The PDK used here is ASAP7 with modified .lib files: the timing, capacitance and power values were changed, while the .lef, .gds and wire RC files are unchanged. All results below are for the modified .lib, and differ from what the original PDK gives.

[src/rtl/bcd_conv_arb.sv]
// bcd_conv_arb: four-channel arbiter in front of one shared 32-bit binary to
// 10-digit BCD converter. A request is granted in IDLE, its operand is
// converted during CONV, and the registered result is presented in DONE.
//
// Build option: define BCD_CONV_ARB_RR_EN for round-robin arbitration;
// without it, channel 0 has fixed highest priority.
//
// state | meaning
// IDLE  | waiting for a request; arbitration and operand capture on exit
// CONV  | operand held, grant pulse visible, converter evaluating
// DONE  | result registered, VLD_o high
module bcd_conv_arb (
    input  logic         CK_i,
    input  logic         XARST_i,
    input  logic         EN_CK_i,
    input  logic [3:0]   REQ_i,
    input  logic [127:0] DAT_i,
    output logic [3:0]   GNT_o,
    output logic         BUSY_o,
    output logic         VLD_o,
    output logic [1:0]   CH_o,
    output logic [39:0]  QQ_o,
    output logic [3:0]   ND_o
);

    typedef enum logic [1:0] {
        ST_IDLE = 2'd0,
        ST_CONV = 2'd1,
        ST_DONE = 2'd2
    } state_t;

    state_t      state;
    state_t      state_nxt;
    logic        do_grant;
    logic [1:0]  win;
    logic [31:0] operand;
    logic [1:0]  ch_q;
    logic [39:0] qq_q;
    logic [39:0] bcd_comb;

    // Shift-and-add-3 over all 32 bits, fully unrolled into one combinational
    // stage; the 40-bit result cannot overflow for any 32-bit operand.
    function automatic logic [39:0] bin2bcd(input logic [31:0] bin);
        logic [39:0] bcd;
        bcd = '0;
        for (int i = 31; i >= 0; i--) begin
            for (int d = 0; d < 10; d++) begin
                if (bcd[4*d +: 4] >= 4'd5)
                    bcd[4*d +: 4] = bcd[4*d +: 4] + 4'd3;
            end
            bcd = {bcd[38:0], bin[i]};
        end
        return bcd;
    endfunction

    assign do_grant = (state == ST_IDLE) && (REQ_i != 4'b0000);

`ifdef BCD_CONV_ARB_RR_EN
    logic [1:0] rr_ptr;
    logic [1:0] rr_idx;
    logic       rr_hit;

    // Round-robin search starting just after the last granted channel
    always_comb begin
        win    = 2'd0;
        rr_hit = 1'b0;
        rr_idx = 2'd0;
        for (int k = 1; k <= 4; k++) begin
            rr_idx = rr_ptr + 2'(k);
            if (!rr_hit && REQ_i[rr_idx]) begin
                win    = rr_idx;
                rr_hit = 1'b1;
            end
        end
    end

    // Pointer remembers the last winner; reset value 3 makes channel 0 first
    always_ff @(posedge CK_i or negedge XARST_i) begin
        if (!XARST_i)
            rr_ptr <= 2'd3;
        else if (EN_CK_i && do_grant)
            rr_ptr <= win;
    end
`else
    // Fixed priority, channel 0 highest
    always_comb begin
        win = 2'd0;
        if (REQ_i[3]) win = 2'd3;
        if (REQ_i[2]) win = 2'd2;
        if (REQ_i[1]) win = 2'd1;
        if (REQ_i[0]) win = 2'd0;
    end
`endif

    assign bcd_comb = bin2bcd(operand);

    // FSM state register
    always_ff @(posedge CK_i or negedge XARST_i) begin
        if (!XARST_i)
            state <= ST_IDLE;
        else if (EN_CK_i)
            state <= state_nxt;
    end

    // FSM next-state logic
    always_comb begin
        state_nxt = state;
        case (state)
            ST_IDLE: if (REQ_i != 4'b0000) state_nxt = ST_CONV;
            ST_CONV: state_nxt = ST_DONE;
            ST_DONE: state_nxt = ST_IDLE;
            default: state_nxt = ST_IDLE;
        endcase
    end

    // FSM outputs; the grant is decoded from the captured channel so it
    // stretches with the state when the clock enable is low
    always_comb begin
        GNT_o  = 4'b0000;
        BUSY_o = 1'b0;
        VLD_o  = 1'b0;
        case (state)
            ST_CONV: begin
                GNT_o  = 4'b0001 << ch_q;
                BUSY_o = 1'b1;
            end
            ST_DONE: begin
                BUSY_o = 1'b1;
                VLD_o  = 1'b1;
            end
            default: ;
        endcase
    end

    // Operand and channel capture at grant; result register loads leaving CONV
    always_ff @(posedge CK_i or negedge XARST_i) begin
        if (!XARST_i) begin
            operand <= '0;
            ch_q    <= '0;
            qq_q    <= '0;
        end else if (EN_CK_i) begin
            if (do_grant) begin
                operand <= DAT_i[{win, 5'b00000} +: 32];
                ch_q    <= win;
            end
            if (state == ST_CONV)
                qq_q <= bcd_comb;
        end
    end

    // Significant digit count: highest nonzero digit index + 1, minimum 1
    always_comb begin
        ND_o = 4'd1;
        for (int d = 0; d < 10; d++) begin
            if (qq_q[4*d +: 4] != 4'd0)
                ND_o = 4'(d + 1);
        end
    end

    assign CH_o = ch_q;
    assign QQ_o = qq_q;

endmodule

[config.mk]
export PLATFORM = asap7
export DESIGN_NAME = bcd_conv_arb
export DESIGN_NICKNAME = d
export VERILOG_FILES = /design/src/rtl/bcd_conv_arb.sv
export SDC_FILE = /design/constraint.sdc
export NUM_CORES = 1
export LEC_CHECK = 0
export BC_NLDM_LIB_FILES = /design/modified/asap7sc7p5t_AO_RVT_FF_nldm_211120.lib /design/modified/asap7sc7p5t_INVBUF_RVT_FF_nldm_220122.lib /design/modified/asap7sc7p5t_OA_RVT_FF_nldm_211120.lib /design/modified/asap7sc7p5t_SIMPLE_RVT_FF_nldm_211120.lib /design/modified/asap7sc7p5t_SEQ_RVT_FF_nldm_220123.lib
export BUFFER_PORTS_ARGS = -buffer_cell BUFx2_ASAP7_75t_R
export CAP_MARGIN = 20
export CORE_UTILIZATION = 42
export CORNER = BC
export DETAILED_ROUTE_END_ITERATION = 8
export RECOVER_POWER = 100
export SLEW_MARGIN = 0
export SYNTH_ARGS = -nofsm -noshare
export SYNTH_HDL_FRONTEND = slang
export SYNTH_SLANG_ARGS = --single-unit
[constraint.sdc]
# times in ps, capacitances in fF
create_clock -name CK_i -period 2110 [get_ports CK_i]
set_input_delay 0 -clock CK_i [delete_from_list [all_inputs] [get_ports CK_i]]
set_output_delay 0 -clock CK_i [all_outputs]
set_load 5 [all_outputs]
[asap7_excerpts/config.mk]
# Some lines of asap7/config.mk
# The design's config.mk overrides what is set with ?=.
export DONT_USE_CELLS          = *x1p*_ASAP7* *xp*_ASAP7*
export DONT_USE_CELLS          += SDF* ICG*
export IO_PLACER_H             ?= M4
export IO_PLACER_V             ?= M5
export MIN_ROUTING_LAYER       ?= M2
export MIN_CLK_ROUTING_LAYER   ?= M4
export MAX_ROUTING_LAYER       ?= M7
[asap7_excerpts/tech.lef]
# Some lines of asap7/lef/asap7_tech_1x_201209.lef
LAYER M1
  TYPE ROUTING ;
  DIRECTION VERTICAL ;
  PITCH 0.036 ;
  WIDTH 0.018 ;
END M1
LAYER M2
  TYPE ROUTING ;
  DIRECTION HORIZONTAL ;
  WIDTH 0.018 ;
  PITCH 0.045 0.036 ;
END M2
LAYER M3
  TYPE ROUTING ;
  DIRECTION VERTICAL ;
  PITCH 0.036 ;
  WIDTH 0.018 ;
END M3
LAYER M4
  TYPE ROUTING ;
  DIRECTION HORIZONTAL ;
  PITCH 0.048 ;
  WIDTH 0.024 ;
END M4
LAYER M5
  TYPE ROUTING ;
  DIRECTION VERTICAL ;
  PITCH 0.048 ;
  WIDTH 0.024 ;
END M5
LAYER M6
  TYPE ROUTING ;
  DIRECTION HORIZONTAL ;
  PITCH 0.064 ;
  WIDTH 0.032 ;
END M6
LAYER M7
  TYPE ROUTING ;
  DIRECTION VERTICAL ;
  PITCH 0.064 ;
  WIDTH 0.032 ;
  TYPE ROUTING ;
  DIRECTION VERTICAL ;
END M7
# Some lines of asap7/lef/asap7sc7p5t_28_R_1x_220121a.lef
SITE asap7sc7p5t
  CLASS CORE ;
  SIZE 0.054 BY 0.270 ;
END asap7sc7p5t
[asap7_excerpts/setRC.tcl]
# Some lines of asap7/setRC.tcl
# kohm/um and fF/um, for estimates until the routed wires are extracted.
set_layer_rc -layer M2 -resistance 4.62311E-02 -capacitance 1.84542E-01
set_layer_rc -layer M3 -resistance 3.63251E-02 -capacitance 1.53955E-01
set_layer_rc -layer M4 -resistance 2.03083E-02 -capacitance 1.89434E-01
set_layer_rc -layer M5 -resistance 1.93005E-02 -capacitance 1.71593E-01
set_layer_rc -layer M6 -resistance 1.18619E-02 -capacitance 1.76146E-01
set_layer_rc -layer M7 -resistance 1.25311E-02 -capacitance 1.47030E-01
set_wire_rc -signal -resistance 3.23151E-02 -capacitance 1.73323E-01
set_wire_rc -clock -resistance 5.13971E-02 -capacitance 1.44549E-01
[asap7_excerpts/modified/cells.lib]
/* Modified .lib (not the original ASAP7 values) */
/* Excerpt of the modified library that the flow read. Cells: for some kinds of gate, the type with
   the most total area after synthesis of the first run. It also covers part of the worst setup path
   after synthesis of the first run. Some of that path's arcs have their delay table, with only the
   index points near the path's slews and loads. Where several tables fit an arc's edges, the
   slowest sets its delay; tables that set no delay on this path are left out. Further tables are
   examples, with their first few index points only. All files have the units and conditions of the
   first. Other cells, attributes and tables are omitted. */
/* /design/modified/asap7sc7p5t_AO_RVT_FF_nldm_211120.lib (modified) */
library (asap7sc7p5t_AO_RVT_FF_nldm_211120) {
  delay_model : table_lookup;
  capacitive_load_unit (1,ff);
  leakage_power_unit : "1pW";
  time_unit : "1ps";
  voltage_unit : "1V";
  nom_voltage : 0.77;
  lu_table_template (delay_template_7x7_x1) {
    variable_1 : input_net_transition;
    variable_2 : total_output_net_capacitance;
  }
  power_lut_template (power_template_7x7_x1) {
    variable_1 : input_transition_time;
    variable_2 : total_output_net_capacitance;
  }
  cell (AO21x1_ASAP7_75t_R) {
    area : 0.08748;
    leakage_power () {
      value : 121.382;
    }
    pin (Y) {
      direction : output;
      function : "(A1 * A2) + (B)";
      internal_power () {
        related_pin : "B";
        when : "(!A1 * !A2)";
        rise_power (power_template_7x7_x1) {
          index_1 ("5, 10, 20");
          index_2 ("0.72, 1.44, 2.88");
          values ( \
            "0.165669, 0.173463, 0.180222", \
            "0.157714, 0.164127, 0.171123", \
            "0.153056, 0.15887, 0.166258" \
          );
        }
      }
    }
    pin (A1) {
      direction : input;
      capacitance : 0.651008;
      rise_capacitance : 0.651008;
      fall_capacitance : 0.642177;
    }
    pin (A2) {
      direction : input;
      capacitance : 0.665882;
      rise_capacitance : 0.665882;
      fall_capacitance : 0.665701;
    }
    pin (B) {
      direction : input;
      capacitance : 0.666186;
      rise_capacitance : 0.658159;
      fall_capacitance : 0.666186;
    }
  }
  cell (AO33x2_ASAP7_75t_R) {
    area : 0.1458;
    pin (Y) {
      direction : output;
      function : "(A1 * A2 * A3) + (B1 * B2 * B3)";
      timing () {
        related_pin : "A3";
        timing_sense : positive_unate;
        timing_type : combinational;
        when : "(A1 * A2 * B1 * B2 * !B3)";
        cell_fall (delay_template_7x7_x1) {
          index_1 ("5, 10");
          index_2 ("1.44, 2.88");
          values ( \
            "27.4588, 30.1914", \
            "28.5744, 31.3094" \
          );
        }
      }
    }
    pin (A1) {
      direction : input;
      capacitance : 0.573145;
      rise_capacitance : 0.568007;
      fall_capacitance : 0.573145;
    }
    pin (A2) {
      direction : input;
      capacitance : 0.505544;
      rise_capacitance : 0.505544;
      fall_capacitance : 0.502721;
    }
    pin (A3) {
      direction : input;
      capacitance : 0.540631;
      rise_capacitance : 0.540631;
      fall_capacitance : 0.537007;
    }
    pin (B1) {
      direction : input;
      capacitance : 0.608329;
      rise_capacitance : 0.6079;
      fall_capacitance : 0.608329;
    }
    pin (B2) {
      direction : input;
      capacitance : 0.547147;
      rise_capacitance : 0.547147;
      fall_capacitance : 0.539954;
    }
    pin (B3) {
      direction : input;
      capacitance : 0.569598;
      rise_capacitance : 0.569598;
      fall_capacitance : 0.561515;
    }
  }
}
/* /design/modified/asap7sc7p5t_INVBUF_RVT_FF_nldm_220122.lib (modified) */
library (asap7sc7p5t_INVBUF_RVT_FF_nldm_211120) {
  lu_table_template (delay_template_7x7_x1) {
    variable_1 : input_net_transition;
    variable_2 : total_output_net_capacitance;
  }
  cell (BUFx2_ASAP7_75t_R) {
    area : 0.0729;
    leakage_power () {
      value : 133.947;
    }
    pin (Y) {
      direction : output;
      function : "A";
    }
    pin (A) {
      direction : input;
      capacitance : 0.640517;
      rise_capacitance : 0.640517;
      fall_capacitance : 0.640144;
    }
  }
  cell (BUFx6f_ASAP7_75t_R) {
    area : 0.1458;
    pin (Y) {
      direction : output;
      function : "A";
      timing () {
        related_pin : "A";
        timing_sense : positive_unate;
        timing_type : combinational;
        cell_fall (delay_template_7x7_x1) {
          index_1 ("5, 10");
          index_2 ("5.76, 11.52");
          values ( \
            "11.0332, 13.308", \
            "12.4368, 14.7284" \
          );
        }
      }
    }
    pin (A) {
      direction : input;
      capacitance : 1.47981;
      rise_capacitance : 1.47981;
      fall_capacitance : 1.47588;
    }
  }
  cell (INVx1_ASAP7_75t_R) {
    area : 0.04374;
    leakage_power () {
      value : 36.8563;
    }
    pin (Y) {
      direction : output;
      function : "!A";
    }
    pin (A) {
      direction : input;
      capacitance : 0.875156;
      rise_capacitance : 0.875108;
      fall_capacitance : 0.875156;
    }
  }
  cell (INVx3_ASAP7_75t_R) {
    area : 0.0729;
    pin (Y) {
      direction : output;
      function : "!A";
      timing () {
        related_pin : "A";
        timing_sense : negative_unate;
        timing_type : combinational;
        cell_fall (delay_template_7x7_x1) {
          index_1 ("20, 40, 80");
          index_2 ("2.88, 5.76");
          values ( \
            "11.0376, 15.503", \
            "13.9046, 19.9162", \
            "17.388, 25.4375" \
          );
        }
      }
    }
    pin (A) {
      direction : input;
      capacitance : 2.5081;
      rise_capacitance : 2.5071;
      fall_capacitance : 2.5081;
    }
  }
}
/* /design/modified/asap7sc7p5t_OA_RVT_FF_nldm_211120.lib (modified) */
library (asap7sc7p5t_OA_RVT_FF_nldm_211120) {
  lu_table_template (delay_template_7x7_x1) {
    variable_1 : input_net_transition;
    variable_2 : total_output_net_capacitance;
  }
  cell (OA211x2_ASAP7_75t_R) {
    area : 0.11664;
    pin (Y) {
      direction : output;
      function : "(A1 * B * C) + (A2 * B * C)";
      timing () {
        related_pin : "B";
        timing_sense : positive_unate;
        timing_type : combinational;
        when : "(A1 * A2 * C)";
        cell_fall (delay_template_7x7_x1) {
          index_1 ("5, 10, 20");
          index_2 ("1.44, 2.88, 5.76");
          values ( \
            "27.1052, 30.1568, 35.0043", \
            "28.7838, 31.8319, 36.6905", \
            "32.0991, 35.1516, 40.0121" \
          );
        }
      }
    }
    pin (A1) {
      direction : input;
      capacitance : 0.530343;
      rise_capacitance : 0.525906;
      fall_capacitance : 0.530343;
    }
    pin (A2) {
      direction : input;
      capacitance : 0.559011;
      rise_capacitance : 0.558666;
      fall_capacitance : 0.559011;
    }
    pin (B) {
      direction : input;
      capacitance : 0.428277;
      rise_capacitance : 0.428277;
      fall_capacitance : 0.421685;
    }
    pin (C) {
      direction : input;
      capacitance : 0.438316;
      rise_capacitance : 0.438316;
      fall_capacitance : 0.430359;
    }
  }
  cell (OA21x2_ASAP7_75t_R) {
    area : 0.10206;
    leakage_power () {
      value : 194.165;
    }
    pin (Y) {
      direction : output;
      function : "(A1 * B) + (A2 * B)";
    }
    pin (A1) {
      direction : input;
      capacitance : 0.60599;
      rise_capacitance : 0.597918;
      fall_capacitance : 0.60599;
    }
    pin (A2) {
      direction : input;
      capacitance : 0.63552;
      rise_capacitance : 0.63552;
      fall_capacitance : 0.635453;
    }
    pin (B) {
      direction : input;
      capacitance : 0.623595;
      rise_capacitance : 0.623595;
      fall_capacitance : 0.616667;
    }
  }
}
/* /design/modified/asap7sc7p5t_SIMPLE_RVT_FF_nldm_211120.lib (modified) */
library (asap7sc7p5t_SIMPLE_RVT_FF_nldm_250407) {
  lu_table_template (delay_template_7x7) {
    variable_1 : input_net_transition;
    variable_2 : total_output_net_capacitance;
  }
  power_lut_template (power_template_7x7) {
    variable_1 : input_transition_time;
    variable_2 : total_output_net_capacitance;
  }
  cell (AND2x2_ASAP7_75t_R) {
    area : 0.08748;
    cell_leakage_power : 113.323;
    leakage_power () {
      value : 113.323;
    }
    pin (Y) {
      direction : output;
      function : "(A * B)";
      internal_power () {
        related_pin : "B";
        rise_power (power_template_7x7) {
          index_1 ("5, 10");
          index_2 ("1.44, 2.88, 5.76");
          values ( \
            "0.675645, 0.698207, 0.719923", \
            "0.665428, 0.68515, 0.709063" \
          );
        }
      }
    }
    pin (A) {
      direction : input;
      capacitance : 0.52594;
      rise_capacitance : 0.52594;
      fall_capacitance : 0.515439;
    }
    pin (B) {
      direction : input;
      capacitance : 0.53662;
      rise_capacitance : 0.535809;
      fall_capacitance : 0.53662;
    }
  }
  cell (AND3x1_ASAP7_75t_R) {
    area : 0.08748;
    pin (Y) {
      direction : output;
      function : "(A * B * C)";
      timing () {
        related_pin : "B";
        timing_sense : positive_unate;
        timing_type : combinational;
        cell_rise (delay_template_7x7) {
          index_1 ("40, 80, 160");
          index_2 ("2.88, 5.76");
          values ( \
            "29.821, 38.0744", \
            "33.9086, 42.1741", \
            "39.8727, 48.1834" \
          );
        }
      }
    }
    pin (A) {
      direction : input;
      capacitance : 0.607589;
      rise_capacitance : 0.606752;
      fall_capacitance : 0.607589;
    }
    pin (B) {
      direction : input;
      capacitance : 0.569576;
      rise_capacitance : 0.569576;
      fall_capacitance : 0.559187;
    }
    pin (C) {
      direction : input;
      capacitance : 0.600238;
      rise_capacitance : 0.600238;
      fall_capacitance : 0.589135;
    }
  }
  cell (MAJx2_ASAP7_75t_R) {
    area : 0.13122;
    cell_leakage_power : 280.652;
    leakage_power () {
      value : 280.652;
    }
    pin (Y) {
      direction : output;
      function : "(A * B) + (A * C) + (B * C)";
      timing () {
        related_pin : "C";
        timing_sense : positive_unate;
        timing_type : combinational;
        when : "(!A * B)";
        cell_fall (delay_template_7x7) {
          index_1 ("10, 20");
          index_2 ("1.44, 2.88, 5.76");
          values ( \
            "26.8742, 30.1544, 35.5748", \
            "30.0249, 33.2981, 38.7215" \
          );
        }
      }
    }
    pin (A) {
      direction : input;
      capacitance : 0.904322;
      rise_capacitance : 0.904322;
      fall_capacitance : 0.903903;
    }
    pin (B) {
      direction : input;
      capacitance : 1.71346;
      rise_capacitance : 1.69832;
      fall_capacitance : 1.71346;
    }
    pin (C) {
      direction : input;
      capacitance : 1.47557;
      rise_capacitance : 1.47208;
      fall_capacitance : 1.47557;
    }
  }
  cell (NAND2x1_ASAP7_75t_R) {
    area : 0.08748;
    cell_leakage_power : 79.5949;
    leakage_power () {
      value : 79.5949;
    }
    pin (Y) {
      direction : output;
      function : "(!A) + (!B)";
      timing () {
        related_pin : "A";
        timing_sense : negative_unate;
        timing_type : combinational;
        cell_rise (delay_template_7x7) {
          index_1 ("5, 10, 20");
          index_2 ("0.72, 1.44");
          values ( \
            "8.68553, 10.9281", \
            "10.5213, 12.7772", \
            "13.7696, 16.4538" \
          );
        }
      }
    }
    pin (A) {
      direction : input;
      capacitance : 1.35951;
      rise_capacitance : 1.35951;
      fall_capacitance : 1.31709;
    }
    pin (B) {
      direction : input;
      capacitance : 1.36149;
      rise_capacitance : 1.35946;
      fall_capacitance : 1.36149;
    }
  }
  cell (NOR2x1_ASAP7_75t_R) {
    area : 0.08748;
    cell_leakage_power : 76.6077;
    leakage_power () {
      value : 76.6077;
    }
    pin (Y) {
      direction : output;
      function : "(!A * !B)";
    }
    pin (A) {
      direction : input;
      capacitance : 1.07855;
      rise_capacitance : 1.04222;
      fall_capacitance : 1.07855;
    }
    pin (B) {
      direction : input;
      capacitance : 1.09315;
      rise_capacitance : 1.09315;
      fall_capacitance : 1.09121;
    }
  }
  cell (NOR3x1_ASAP7_75t_R) {
    area : 0.16038;
    pin (Y) {
      direction : output;
      function : "(!A * !B * !C)";
      timing () {
        related_pin : "C";
        timing_sense : negative_unate;
        timing_type : combinational;
        cell_rise (delay_template_7x7) {
          index_1 ("5, 10");
          index_2 ("2.88, 5.76");
          values ( \
            "19.7625, 30.0477", \
            "21.3723, 31.6682" \
          );
        }
      }
    }
    pin (A) {
      direction : input;
      capacitance : 1.42088;
      rise_capacitance : 1.42088;
      fall_capacitance : 1.41621;
    }
    pin (B) {
      direction : input;
      capacitance : 1.38253;
      rise_capacitance : 1.33375;
      fall_capacitance : 1.38253;
    }
    pin (C) {
      direction : input;
      capacitance : 1.34363;
      rise_capacitance : 1.28954;
      fall_capacitance : 1.34363;
    }
  }
  cell (OR2x2_ASAP7_75t_R) {
    area : 0.08748;
    pin (Y) {
      direction : output;
      function : "(A) + (B)";
      timing () {
        related_pin : "B";
        timing_sense : positive_unate;
        timing_type : combinational;
        cell_rise (delay_template_7x7) {
          index_1 ("10, 20");
          index_2 ("1.44, 2.88, 5.76");
          values ( \
            "14.2908, 16.5192, 20.4574", \
            "16.9283, 19.1541, 23.0944" \
          );
        }
      }
    }
    pin (A) {
      direction : input;
      capacitance : 0.522448;
      rise_capacitance : 0.510975;
      fall_capacitance : 0.522448;
    }
    pin (B) {
      direction : input;
      capacitance : 0.520558;
      rise_capacitance : 0.520558;
      fall_capacitance : 0.520039;
    }
  }
  cell (OR3x1_ASAP7_75t_R) {
    area : 0.08748;
    cell_leakage_power : 88.8242;
    leakage_power () {
      value : 88.8242;
    }
    pin (Y) {
      direction : output;
      function : "(A) + (B) + (C)";
    }
    pin (A) {
      direction : input;
      capacitance : 0.594862;
      rise_capacitance : 0.594862;
      fall_capacitance : 0.593745;
    }
    pin (B) {
      direction : input;
      capacitance : 0.558;
      rise_capacitance : 0.547329;
      fall_capacitance : 0.558;
    }
    pin (C) {
      direction : input;
      capacitance : 0.588104;
      rise_capacitance : 0.576178;
      fall_capacitance : 0.588104;
    }
  }
  cell (TIEHIx1_ASAP7_75t_R) {
    area : 0.04374;
    cell_leakage_power : 1.36646;
    leakage_power () {
      value : 1.36646;
    }
    pin (H) {
      direction : output;
      function : "1";
    }
  }
  cell (XNOR2x2_ASAP7_75t_R) {
    area : 0.16038;
    cell_leakage_power : 189.869;
    leakage_power () {
      value : 189.869;
    }
    pin (Y) {
      direction : output;
      function : "(A * B) + (!A * !B)";
      timing () {
        related_pin : "A";
        timing_sense : non_unate;
        timing_type : combinational;
        cell_rise (delay_template_7x7) {
          index_1 ("5, 10, 20");
          index_2 ("1.44, 2.88, 5.76");
          values ( \
            "24.4677, 27.1432, 31.9467", \
            "25.831, 28.5129, 33.3116", \
            "28.2172, 30.8957, 35.7068" \
          );
        }
      }
    }
    pin (A) {
      direction : input;
      capacitance : 1.00648;
      rise_capacitance : 1.00052;
      fall_capacitance : 1.00648;
    }
    pin (B) {
      direction : input;
      capacitance : 0.943336;
      rise_capacitance : 0.943336;
      fall_capacitance : 0.853942;
    }
  }
}
/* /design/modified/asap7sc7p5t_SEQ_RVT_FF_nldm_220123.lib (modified) */
library (asap7sc7p5t_SEQ_RVT_FF_nldm_220123) {
  lu_table_template (delay_template_7x7) {
    variable_1 : input_net_transition;
    variable_2 : total_output_net_capacitance;
  }
  power_lut_template (passive_power_template_7x1) {
    variable_1 : input_transition_time;
  }
  cell (DFFASRHQNx1_ASAP7_75t_R) {
    area : 0.37908;
    leakage_power () {
      value : 421.383;
    }
    pin (QN) {
      direction : output;
      function : "IQN";
      timing () {
        related_pin : "CLK";
        timing_sense : non_unate;
        timing_type : rising_edge;
        cell_rise (delay_template_7x7) {
          index_1 ("5, 10");
          index_2 ("5.76, 11.52");
          values ( \
            "50.3851, 65.2018", \
            "51.7585, 66.6085" \
          );
        }
      }
    }
    pin (CLK) {
      direction : input;
      capacitance : 0.493089;
      rise_capacitance : 0.493089;
      fall_capacitance : 0.492899;
      internal_power () {
        when : "(!D * !RESETN * !SETN * !QN)";
        rise_power (passive_power_template_7x1) {
          index_1 ("5, 10");
          values ( \
            "0.36126, 0.356033" \
          );
        }
      }
    }
    pin (D) {
      direction : input;
      capacitance : 0.61096;
      rise_capacitance : 0.61096;
      fall_capacitance : 0.608101;
    }
    pin (RESETN) {
      direction : input;
      capacitance : 0.786851;
      rise_capacitance : 0.786851;
      fall_capacitance : 0.784297;
    }
    pin (SETN) {
      direction : input;
      capacitance : 1.14117;
      rise_capacitance : 1.13887;
      fall_capacitance : 1.14117;
    }
    ff (IQN,IQNN) {
      clear : "!SETN";
      clocked_on : "CLK";
      next_state : "!D";
      preset : "!RESETN";
    }
  }
}
Results with the modified .lib:
## Cells and area after synthesis of the first run, for the excerpt's cell types

Cells by type:

| library cell | number | area (um^2) |
|---|---|---|
| DFFASRHQNx1 | 75 | 28.431 |
| AO21x1 | 282 | 24.669 |
| AND2x2 | 262 | 22.920 |
| OA21x2 | 213 | 21.739 |
| NAND2x1 | 194 | 16.971 |
| OR3x1 | 173 | 15.134 |
| XNOR2x2 | 88 | 14.113 |
| AND3x1 | 154 | 13.472 |
| BUFx2 | 172 | 12.539 |
| OA211x2 | 103 | 12.014 |
| NOR2x1 | 113 | 9.885 |
| MAJx2 | 45 | 5.905 |
| INVx1 | 132 | 5.774 |
| OR2x2 | 64 | 5.599 |
| NOR3x1 | 31 | 4.972 |
| AO33x2 | 9 | 1.312 |
| BUFx6f | 7 | 1.021 |
| INVx3 | 3 | 0.219 |
| TIEHIx1 | 1 | 0.044 |
| other types (41) | 958 | 132.838 |
| all cells | 3079 | 349.570 |

## Slew, load and delay along the worst setup path after synthesis of the first run

No wires, ideal clock.

| launch | value |
|---|---|
| path type | reg-to-reg |
| clock arrival at the launching flip-flop | 0.0 ps |

Arc by arc:

| library cell | pins | transitions | input transition (ps) | fanout | output load (fF) | cell delay (ps) |
|---|---|---|---|---|---|---|
| DFFASRHQNx1 | CLK -> QN | rise -> rise | 0.0 | 5 | 6.17 | 50.1 |
| INVx3 | A -> Y | rise -> fall | 41.6 | 9 | 5.46 | 19.5 |
| OR4x1 | A -> Y | fall -> fall | 24.3 | 4 | 2.65 | 31.7 |
| OA211x2 | B -> Y | fall -> fall | 19.2 | 2 | 2.05 | 33.1 |
| AO22x2 | A2 -> Y | fall -> fall | 13.6 | 1 | 1.48 | 18.6 |
| BUFx6f | A -> Y | fall -> fall | 7.7 | 10 | 8.67 | 12.9 |
| AND2x2 | A -> Y | fall -> fall | 8.9 | 2 | 1.54 | 16.5 |
| AOI221x1 | B2 -> Y | fall -> rise | 8.5 | 10 | 7.78 | 33.8 |
| AND3x1 | B -> Y | rise -> rise | 65.7 | 5 | 4.45 | 37.0 |
| AO32x1 | B1 -> Y | rise -> rise | 31.5 | 3 | 2.09 | 25.4 |
| OA31x2 | A1 -> Y | rise -> rise | 16.4 | 3 | 3.26 | 29.3 |
| OA21x2 | B -> Y | rise -> rise | 16.0 | 3 | 2.78 | 21.8 |
| [... 28 more ...] | n/a | n/a | n/a | n/a | n/a | n/a |
| OA211x2 | C -> Y | fall -> fall | 9.8 | 1 | 0.54 | 28.4 |
| OA31x2 | B1 -> Y | fall -> fall | 9.5 | 1 | 0.54 | 20.0 |
| AO33x2 | A3 -> Y | fall -> fall | 7.8 | 1 | 0.77 | 26.8 |
| BUFx3 | A -> Y | fall -> fall | 8.6 | 9 | 9.71 | 17.4 |
| MAJx2 | C -> Y | fall -> fall | 15.8 | 1 | 0.54 | 26.7 |
| AND2x2 | B -> Y | fall -> fall | 9.1 | 2 | 1.93 | 16.2 |
| NOR3x1 | C -> Y | fall -> rise | 8.6 | 5 | 4.12 | 25.4 |
| MAJx2 | C -> Y | rise -> rise | 44.4 | 1 | 0.64 | 28.5 |
| OA21x2 | A2 -> Y | rise -> rise | 9.2 | 3 | 2.82 | 19.9 |
| OR2x2 | B -> Y | rise -> rise | 13.8 | 1 | 1.00 | 14.6 |
| XNOR2x2 | A -> Y | rise -> rise | 6.6 | 1 | 0.64 | 23.4 |
| OA21x2 | A2 -> Y | rise -> rise | 7.8 | 1 | 0.61 | 15.4 |

| end of the path | value |
|---|---|
| data arrival time | 1294.5 ps |
| data required time | 2096.8 ps |
| slack | 802.3 ps |

Results with the modified .lib:
==> results.tsv, run 1 <==
metric	value	unit
status	finished with violations	
violations	capacitance limit, slew limit	
hold_viol	0	
drv_cap	1	
ios	187	
rsz0062_at_grt	no	
grt_max_degree	67	
finalSetupViolCount	0	
totalNegativeSetupSlack	0	ps
root_buffer	BUFx8	
syn_avg_cell_area	0.1135	µm²
worstMarginPinSlew	374.3	ps
grt_first_pass_wirelength	12460	µm
drcViolationCount	0	
crit_slowest_cell	DFFASRHQNx1	
synth_top_area_share	8.133	%
grt_usage	9.102	%
area_growth	4.417	%
synthTopCellsByArea	DFFASRHQNx1, AO21x1, AND2x2	
multi_input_area	296.6	µm²
hpwlAfterDp	5952	µm
slew-limit-headroom	-16.96	%
wl_per_cell	2.172	µm
synth_ff_type	DFFASRHQNx1	
drive_gt1_share	38.52	%
antenna_cells	0	
cts_made_buffers	9	
final_cell_mix	AO21x1, BUFx2, AND2x2, OA21x2, NAND2x1	
core	823.7	µm²
clkSinkCount	75	
clock_path_buffers	2	
regArea	28.43	µm²
skew	2.328	ps
grt_use_m3	20.07	%
yosysUniqueCellTypes	60	
syn_inst	3079	
rows	106	
seq_area_frac_synth	8.133	%
crit_type	flop to flop	
start_util	42.44	%
grt-busiest-layer	M2	
slowest_delay	79	ps
hold_depth	5	
cts_resized	0	
crit_fanout	20	
final_common_cell	AO21x1	
h-tree-depth	3	
gr-total-overflow	0	
clk_pin_slew	11	ps
slew_violations	67	
grtUsagem2	21.04	%
period_needed	1747	ps
yosysTopAreaCell	DFFASRHQNx1	
dr.pass1.iters	5	
grt_pass1_vias	27164	
use_m4	1.309	%
die_y	30.85	µm
drtAntennaViolNets	0	
r2r_slack	363	ps
vias_per_cell	8.680	
crit_arrival	1772	ps
nFillCells	4200	
critPathLaunchType	flop	
ys_async_sr_fraction	100.0	%
num_vias	30181	
path_common_cell	MAJx2	
holdWs	6.441	ps
required	2135	ps
cts_tree	done	
wl	7553	µm
dieWidth	30.85	µm
finalCritPeriodShare	82.78	%
clock_latency	38	ps
dieArea	951.7	µm²
num-nets-final	3341	
ys_seq_elements	75	
drtIter0Drc	951	
reg2reg_depth	44	
fmax	572.5	MHz
portBuffers	185	
syn-cell-area	349.6	µm²
worstHoldPathType	input port to flop	
ys_warn_count	1	
gp_congestion	0.5743	
end_kind	flop	
[worst paths after layout]
path	startpoint	end
max in group asynchronous	XARST_i	operand[0]
max	operand[26]	QQ_o[25]
max reg2reg	operand[26]	QQ_o[25]
min reg2reg	QQ_o[3]	QQ_o[3]
min	REQ_i[3]	CH_o[1]
min in group asynchronous	XARST_i	QQ_o[7]
[flip-flops by register name (all words and copies together), names as in the netlist]
signal / count
QQ_o: 39
operand: 32
CH_o: 2
state: 2
[kinds of logic (layout without fill, tap and decap cells)]
logic type,after synthesis,count (layout),synth area share (%)
compound gates,1213,1213,43.91
xor+xnor,95,95,4.371
fa+ha+maj,45,45,1.689
buf+inv,368,426,6.928
flops,75,75,8.133
other cells,2,76,0.02503
simple gates,1281,1281,34.94
[layer usage]
layer / routed length, µm / share of wire [%] / vias up
M3: 4042 / 54 / 1487
M1: - / - / 12002
M4: 494 / 6.5 / 133
M5: 126 / 1.7 / 0
M6: 0 / 0 / 0
M2: 2889 / 38 / 16559
M7: 0 / 0 / -
[layout make-up]
class / instances / area share (%)
clock buffers: 13 / 0.7310
inverters: 140 / 1.718
multi-input cells: 2634 / 81.27
well taps: 266 / 2.125
tie cells: 76 / 0.9107
repair buffers: 270 / 5.404
clock inverters: 3 / 0.05193
flip-flops and latches: 75 / 7.789
[synth_stat cells (all sizes together) (2+ instances only)]
master     instances
XNOR2             90
AOI22             30
AND4             100
OA21             213
AO31              38
BUF              228
AOI221            41
OA222              2
AND2             264
AOI211            49
OA22              11
XOR2               5
AO221            103
AO211             30
OR4               96
AO222              3
NAND3             20
AO33               9
NOR3              35
AO32              40
OA33               7
OA31              33
OR3              177
OAI21             78
INV              140
AO21             285
OA211            103
MAJ               45
NAND2            196
DFFASRHQN         75
AND5              29
OAI22             10
OR2               65
AOI21            105
AND3             160
AO22              23
OR5               24
NOR2             115
[per-stage QoR]
stage / worst slack [ps] / std cells / cell area, µm² / util [%]
global placement: 458.4 / 3382 / 356.7 / 43.30
CTS: 427.6 / 3477 / 365.3 / 44.34
global route: 313.2 / 3477 / 365.0 / 44.31
detailed placement: 428.1 / 3382 / 356.7 / 43.30
floorplan: 802.3 / 3153 / 352.8 / -
finish: 363.3 / 3477 / 365.0 / 44.31
[timing repair]
action / 4_1_cts / 5_1_grt
hold buffers: 79 / 0
hold endpoints to repair: 71 / 0
setup buffers: 0 / 0
[critical path: cells and delay by family, from the launching register on]
kind                       cells  cell delay [ps]
adders and majority gates      8              315
buffers and inverters          1               66
xor gates and xnor gates       2               56
AOI/OAI and AO/OA             18              616
DFF                            1               79
and+or+nand+nor               15              571
Power of run 1 is left out: the tool's default activity adds up to more than one toggle a clock period on the data nets, which glitch-free logic cannot reach.
==> run 2: changes to the inputs <==
clock period = 1763 ps   (was 2110 ps; I/O delays follow)
Results with the modified .lib:
==> run 2 against run 1 <==
Effect of this change:
- the run still ends with capacitance limit, slew limit unresolved
- hold slack better by 1.8 ps
- clock skew up 0.50 ps
- setup slack worse by 300 ps
- final area about the same
- utilization about the same
- critical path depth unchanged
- count of clock-buffer cells in the layout up 1
- maximum frequency up 2.9%
- first-iteration DRC count down 6.3%
- critical endpoint unchanged
- largest cell class unchanged
- highest routed layer unchanged
==> results.tsv, run 2 (same netlist as run 1, synthesis figures left out) <==
metric	value	unit	change
start_util	42.44	%	unchanged
end_kind	flop		unchanged
slew_violations	67		unchanged
endpoint	QQ_o[25]		unchanged
drtAntennaViolNets	0		unchanged
gp_congestion	0.5710		was 0.5743
core	823.7	µm²	unchanged
drive_gt1_share	38.63	%	was 38.52%
r2r_slack	66	ps	was 363 ps
path_common_cell	MAJx2		unchanged
hold_buffers	79		unchanged
dr.pass1.iters	5		unchanged
cts_tree	done		unchanged
grt_first_pass_wirelength	12440	µm	was 12460 µm
rows	106		unchanged
vias_per_cell	8.688		was 8.680
status	finished with violations		unchanged
final_common_cell	AO21x1		unchanged
crit_type	flop to flop		unchanged
grt_usage	9.107	%	was 9.102%
largest_reg_flops	39		unchanged
drtIter0Drc	891		was 951
die_y	30.85	µm	unchanged
worstMarginPinSlew	378.1	ps	was 374.3 ps
wl	7557	µm	was 7553 µm
area_growth	4.500	%	was 4.417%
postCtsSetupBuffers	0		unchanged
h-tree-depth	3		unchanged
wl_per_cell	2.171	µm	was 2.172 µm
portBuffers	185		unchanged
regToRegStartpoint	operand[30]		was operand[26]
skew	2.825	ps	was 2.328 ps
path_delay_family	simple AND/OR/NAND/NOR gates		was compound AO/OA/AOI/OAI gates
fmax	589.3	MHz	was 572.5 MHz
cts_resized	0		unchanged
startpoint	operand[30]		was operand[26]
antenna_cells	0		unchanged
clock_path_buffers	2		unchanged
reg2reg_to	QQ_o[25]		unchanged
required	1789	ps	was 2135 ps
cts_made_buffers	9		unchanged
slew-limit-headroom	-18.16	%	was -16.96%
gr-total-overflow	0		unchanged
totalNegativeSetupSlack	0	ps	unchanged
clock_latency	39	ps	was 38 ps
ios	187		unchanged
dieWidth	30.85	µm	unchanged
grt_max_degree	67		unchanged
violations	capacitance limit, slew limit		unchanged
drv_cap	1		unchanged
crit_slowest_cell	DFFASRHQNx1		unchanged
root_buffer	BUFx8		unchanged
hpwlAfterDp	5943	µm	was 5952 µm
finalSetupViolCount	0		unchanged
finalCritPeriodShare	96.25	%	was 82.78%
crit_cells	44		unchanged
period_needed	1697	ps	was 1747 ps
reg2reg_depth	44		unchanged
critPathBufInv	1		unchanged
grt_pass1_vias	27271		was 27164
num_vias	30244		was 30181
rsz0062_at_grt	no		unchanged
crit_fanout	21		was 20
clk_pin_slew	12	ps	was 11 ps
dieArea	951.7	µm²	unchanged
slowest_delay	81	ps	was 79 ps
hold_viol	0		unchanged
drcViolationCount	0		unchanged
crit_arrival	1723	ps	was 1772 ps
clkSinkCount	75		unchanged
final_cell_mix	AO21x1, BUFx2, AND2x2, OA21x2, NAND2x1		unchanged
num-nets-final	3345		was 3341
worstHoldPathType	input port to flop		unchanged
critPathLaunchType	flop		unchanged
-- run 2: changes by cell type in the layout (fill, tap and decap cells not counted), sizes merged --
cell / delta
BUF: +5
INV: -1
-- run 2: metrics by stage --
step                hold WS (ps)  cells  worst slack, ps  util, %  instance area [µm²]
floorplan                 -15.21   3153            455.3        -                352.8
global placement           13.48   3386            131.8    43.34                357.0
detailed placement         13.26   3386            105.6    43.34                357.0
CTS                        2.374   3481            102.9    44.38                365.6
global route               6.128   3481            20.55    44.35                365.3
finish                     8.230   3481            66.07    44.35                365.3
-- run 2: worst min path at each step --
stage               slack, ps       end     start  cells after the start
floorplan                 -15   CH_o[0]   XARST_i                      0
global placement           13  state[1]   EN_CK_i                      2
detailed placement         13  state[1]   EN_CK_i                      2
CTS                         2   CH_o[1]  REQ_i[2]                      5
global route                6   CH_o[1]  REQ_i[2]                      5
finish                      8   CH_o[1]  REQ_i[2]                      5
-- run 2: layer usage --
| metal | GRT usage, % | up-vias | wire [µm] |
|---|---|---|---|
| M2 | 20.85 | 16592 | 2899 |
| M5 | 1.206 | 0 | 122 |
| M1 | - | 12007 | - |
| M6 | 0 | 0 | 0 |
| M4 | 1.333 | 130 | 495 |
| M7 | 0 | - | 0 |
| M3 | 20.24 | 1515 | 4038 |
-- run 2: area by class of cell --
cell class,count,area (µm²)
Clock inverter,2,0.1604
Clock buffer,14,2.624
Sequential cell,75,28.43
Tie cell,76,3.324
Tap cell,266,7.757
Inverter,140,6.284
Timing Repair Buffer,274,20.08
Fill cell,4235,458.4
Multi-Input combinational cell,2634,296.6
-- run 2: worst register-to-register path, delay by kind of cell, from the launching register on --
family / cells / stage delay [ps]
and+or+nand+nor: 16 / 601
AOI/OAI and AO/OA: 17 / 563
adders and majority gates: 8 / 328
DFF: 1 / 81
buffers and inverters: 1 / 56
xor gates and xnor gates: 2 / 56
Power of run 2 is left out for the same reason.
==> run 3: changes to the inputs <==
CELL_PAD_IN_SITES_DETAIL_PLACEMENT = 1   (was not set)
CELL_PAD_IN_SITES_GLOBAL_PLACEMENT = 1   (was not set)
CORE_UTILIZATION = 50   (was 42)
CTS_BUF_LIST = BUFx8_ASAP7_75t_R   (was not set)
PLACE_DENSITY_LB_ADDON = 0.1   (was not set)
Results with the modified .lib:
==> run 3 against run 2 <==
Effect of this change:
- critical path type unchanged
- die area decreased by 15%
- setup slack got worse by 0.17 ps
- the run still ends with capacitance limit, slew limit unresolved
- register-to-register slack about the same
- maximum frequency about the same
- critical path depth unchanged
- sequential share of layout area increased by 0.059 points
- utilization increased by 8.1 points
- sequential cell count unchanged
==> results.tsv, run 3 (same netlist as run 1, synthesis figures left out) <==
metric	value	unit	change
status	finished with violations		unchanged
violations	capacitance limit, slew limit		unchanged
r2r_slack	66	ps	about the same
crit_slowest_cell	DFFASRHQNx1		unchanged
dieWidth	28.44	µm	was 30.85 µm
largest_reg_flops	39		unchanged
area_growth	3.708	%	was 4.500%
worstMarginPinSlew	386.3	ps	was 378.1 ps
gp_congestion	0.5880		was 0.5710
slowest_delay	82	ps	was 81 ps
hold_viol	0		unchanged
root_buffer	BUFx8		unchanged
endpoint	QQ_o[25]		unchanged
cts_made_buffers	9		unchanged
h-tree-depth	3		unchanged
drtIter0Drc	934		was 891
crit_arrival	1730	ps	was 1723 ps
drive_gt1_share	38.22	%	was 38.63%
finalSetupViolCount	0		unchanged
gr-total-overflow	0		unchanged
rsz0062_at_grt	no		unchanged
startpoint	operand[29]		was operand[30]
final_cell_mix	AO21x1, AND2x2, BUFx2, OA21x2, NAND2x1		was AO21x1, BUFx2, AND2x2, OA21x2, NAND2x1
finalCritPeriodShare	96.26	%	was 96.25%
slew_violations	67		unchanged
ios	187		unchanged
clk_pin_slew	13	ps	was 12 ps
grt_max_degree	67		unchanged
wl_per_cell	2.343	µm	was 2.171 µm
required	1796	ps	was 1789 ps
core	691.6	µm²	was 823.7 µm²
drtAntennaViolNets	0		unchanged
drv_cap	1		unchanged
regToRegStartpoint	operand[29]		was operand[30]
portBuffers	185		unchanged
fmax	589.2	MHz	was 589.3 MHz
num-nets-final	3322		was 3345
num_vias	30107		was 30244
hpwlAfterDp	6388	µm	was 5943 µm
vias_per_cell	8.765		was 8.688
crit_fanout	22		was 21
die_y	28.44	µm	was 30.85 µm
rows	97		was 106
skew	3.560	ps	was 2.825 ps
end_kind	flop		unchanged
grt_usage	11.66	%	was 9.107%
worstHoldPathType	input port to flop		unchanged
reg2reg_depth	44		unchanged
clkSinkCount	75		unchanged
clock_path_buffers	2		unchanged
hold_depth	4		was 5
grt_first_pass_wirelength	13290	µm	was 12440 µm
final_common_cell	AO21x1		unchanged
clock_latency	38	ps	was 39 ps
period_needed	1697	ps	about the same
reg2reg_to	QQ_o[25]		unchanged
dieArea	808.9	µm²	was 951.7 µm²
grt_pass1_vias	28536		was 27271
start_util	50.55	%	was 42.44%
drcViolationCount	0		unchanged
cts_tree	done		unchanged
wl	8049	µm	was 7557 µm
critPathLaunchType	flop		unchanged
path_common_cell	MAJx2		unchanged
antenna_cells	0		unchanged
dr.pass1.iters	4		was 5
totalNegativeSetupSlack	0	ps	unchanged
crit_type	flop to flop		unchanged
slew-limit-headroom	-20.72	%	was -18.16%
==> run 3: changes by cell type in the layout (fill, tap and decap cells not counted) <==
cell    previous run  this run
INVx3              4         5
INVx5              0         2
INVx6              0         1
BUFx6f             3         0
INVx2              5         6
BUFx8             10         9
BUFx2            267       244
AND5x1            27        26
BUFx24             1         0
AND5x2             2         3
==> run 3: area by class of cell <==
| cell class | instances | area (µm²) |
|---|---|---|
| fillers | 5270 | 329.0 |
| clock buffers | 9 | 1.575 |
| repair buffers | 251 | 18.40 |
| inverters | 140 | 6.284 |
| flip-flops and latches | 75 | 28.43 |
| multi-input cells | 2634 | 296.8 |
| tie cells | 76 | 3.324 |
| clock inverters | 7 | 0.6124 |
| well taps | 243 | 7.086 |
==> run 3: layer usage <==
metal / up-vias / routed length [µm] / part of all wire (%) / global-route usage (%)
M1: 11962 / - / - / -
M2: 16783 / 2967 / 37 / 25.19
M3: 1164 / 4499 / 56 / 27.19
M4: 190 / 372 / 4.6 / 0.9858
M5: 6 / 206 / 2.6 / 2.323
M6: 2 / 4 / 0.050 / 0.06159
M7: - / 0 / 0 / 0
==> run 3: per-stage QoR <==
step                      setup WS [ps]  hold slack, ps  area [µm²]  util, %  instances
after detailed placement          87.75           13.40       356.3    51.53       3363
final                             65.90           1.098       362.5    52.42       3435
after global routing              12.76         0.05013       362.5    52.42       3435
after global placement            122.7           12.30       356.3    51.53       3363
after floorplan                   455.3          -15.21       352.8        -       3153
after CTS                         88.07        0.002026       362.4    52.40       3432
==> run 3: what timing repair did <==
| item | in CTS | in global routing |
|---|---|---|
| hold buffers | 53 | 3 |
| gates resized for setup | 0 | 0 |
| setup buffers | 0 | 0 |
| hold endpoints to repair | 64 | 3 |
==> run 3: worst min-delay path by stage <==
stage / startpoint / to / slack [ps]
5_1_grt: DAT_i[118] / operand[22] / 0.05
2_1_floorplan: XARST_i / CH_o[0] / -15
4_1_cts: DAT_i[108] / operand[12] / 0.002
3_5_place_dp: EN_CK_i / state[0] / 13
3_3_place_gp: EN_CK_i / state[0] / 12
6_report: DAT_i[125] / operand[29] / 1
==> run 3: critical path, delay by kind of cell, from the launching register on <==
| family | cells | cell delay, ps |
|---|---|---|
| AO/OA/AOI/OAI | 18 | 600 |
| AND/OR/NAND/NOR | 14 | 520 |
| adder cells (fa/ha/maj) | 7 | 274 |
| XOR/XNOR | 3 | 109 |
| flip-flops | 1 | 82 |
| buffers and inverters | 2 | 79 |
Power of run 3 is left out for the same reason.
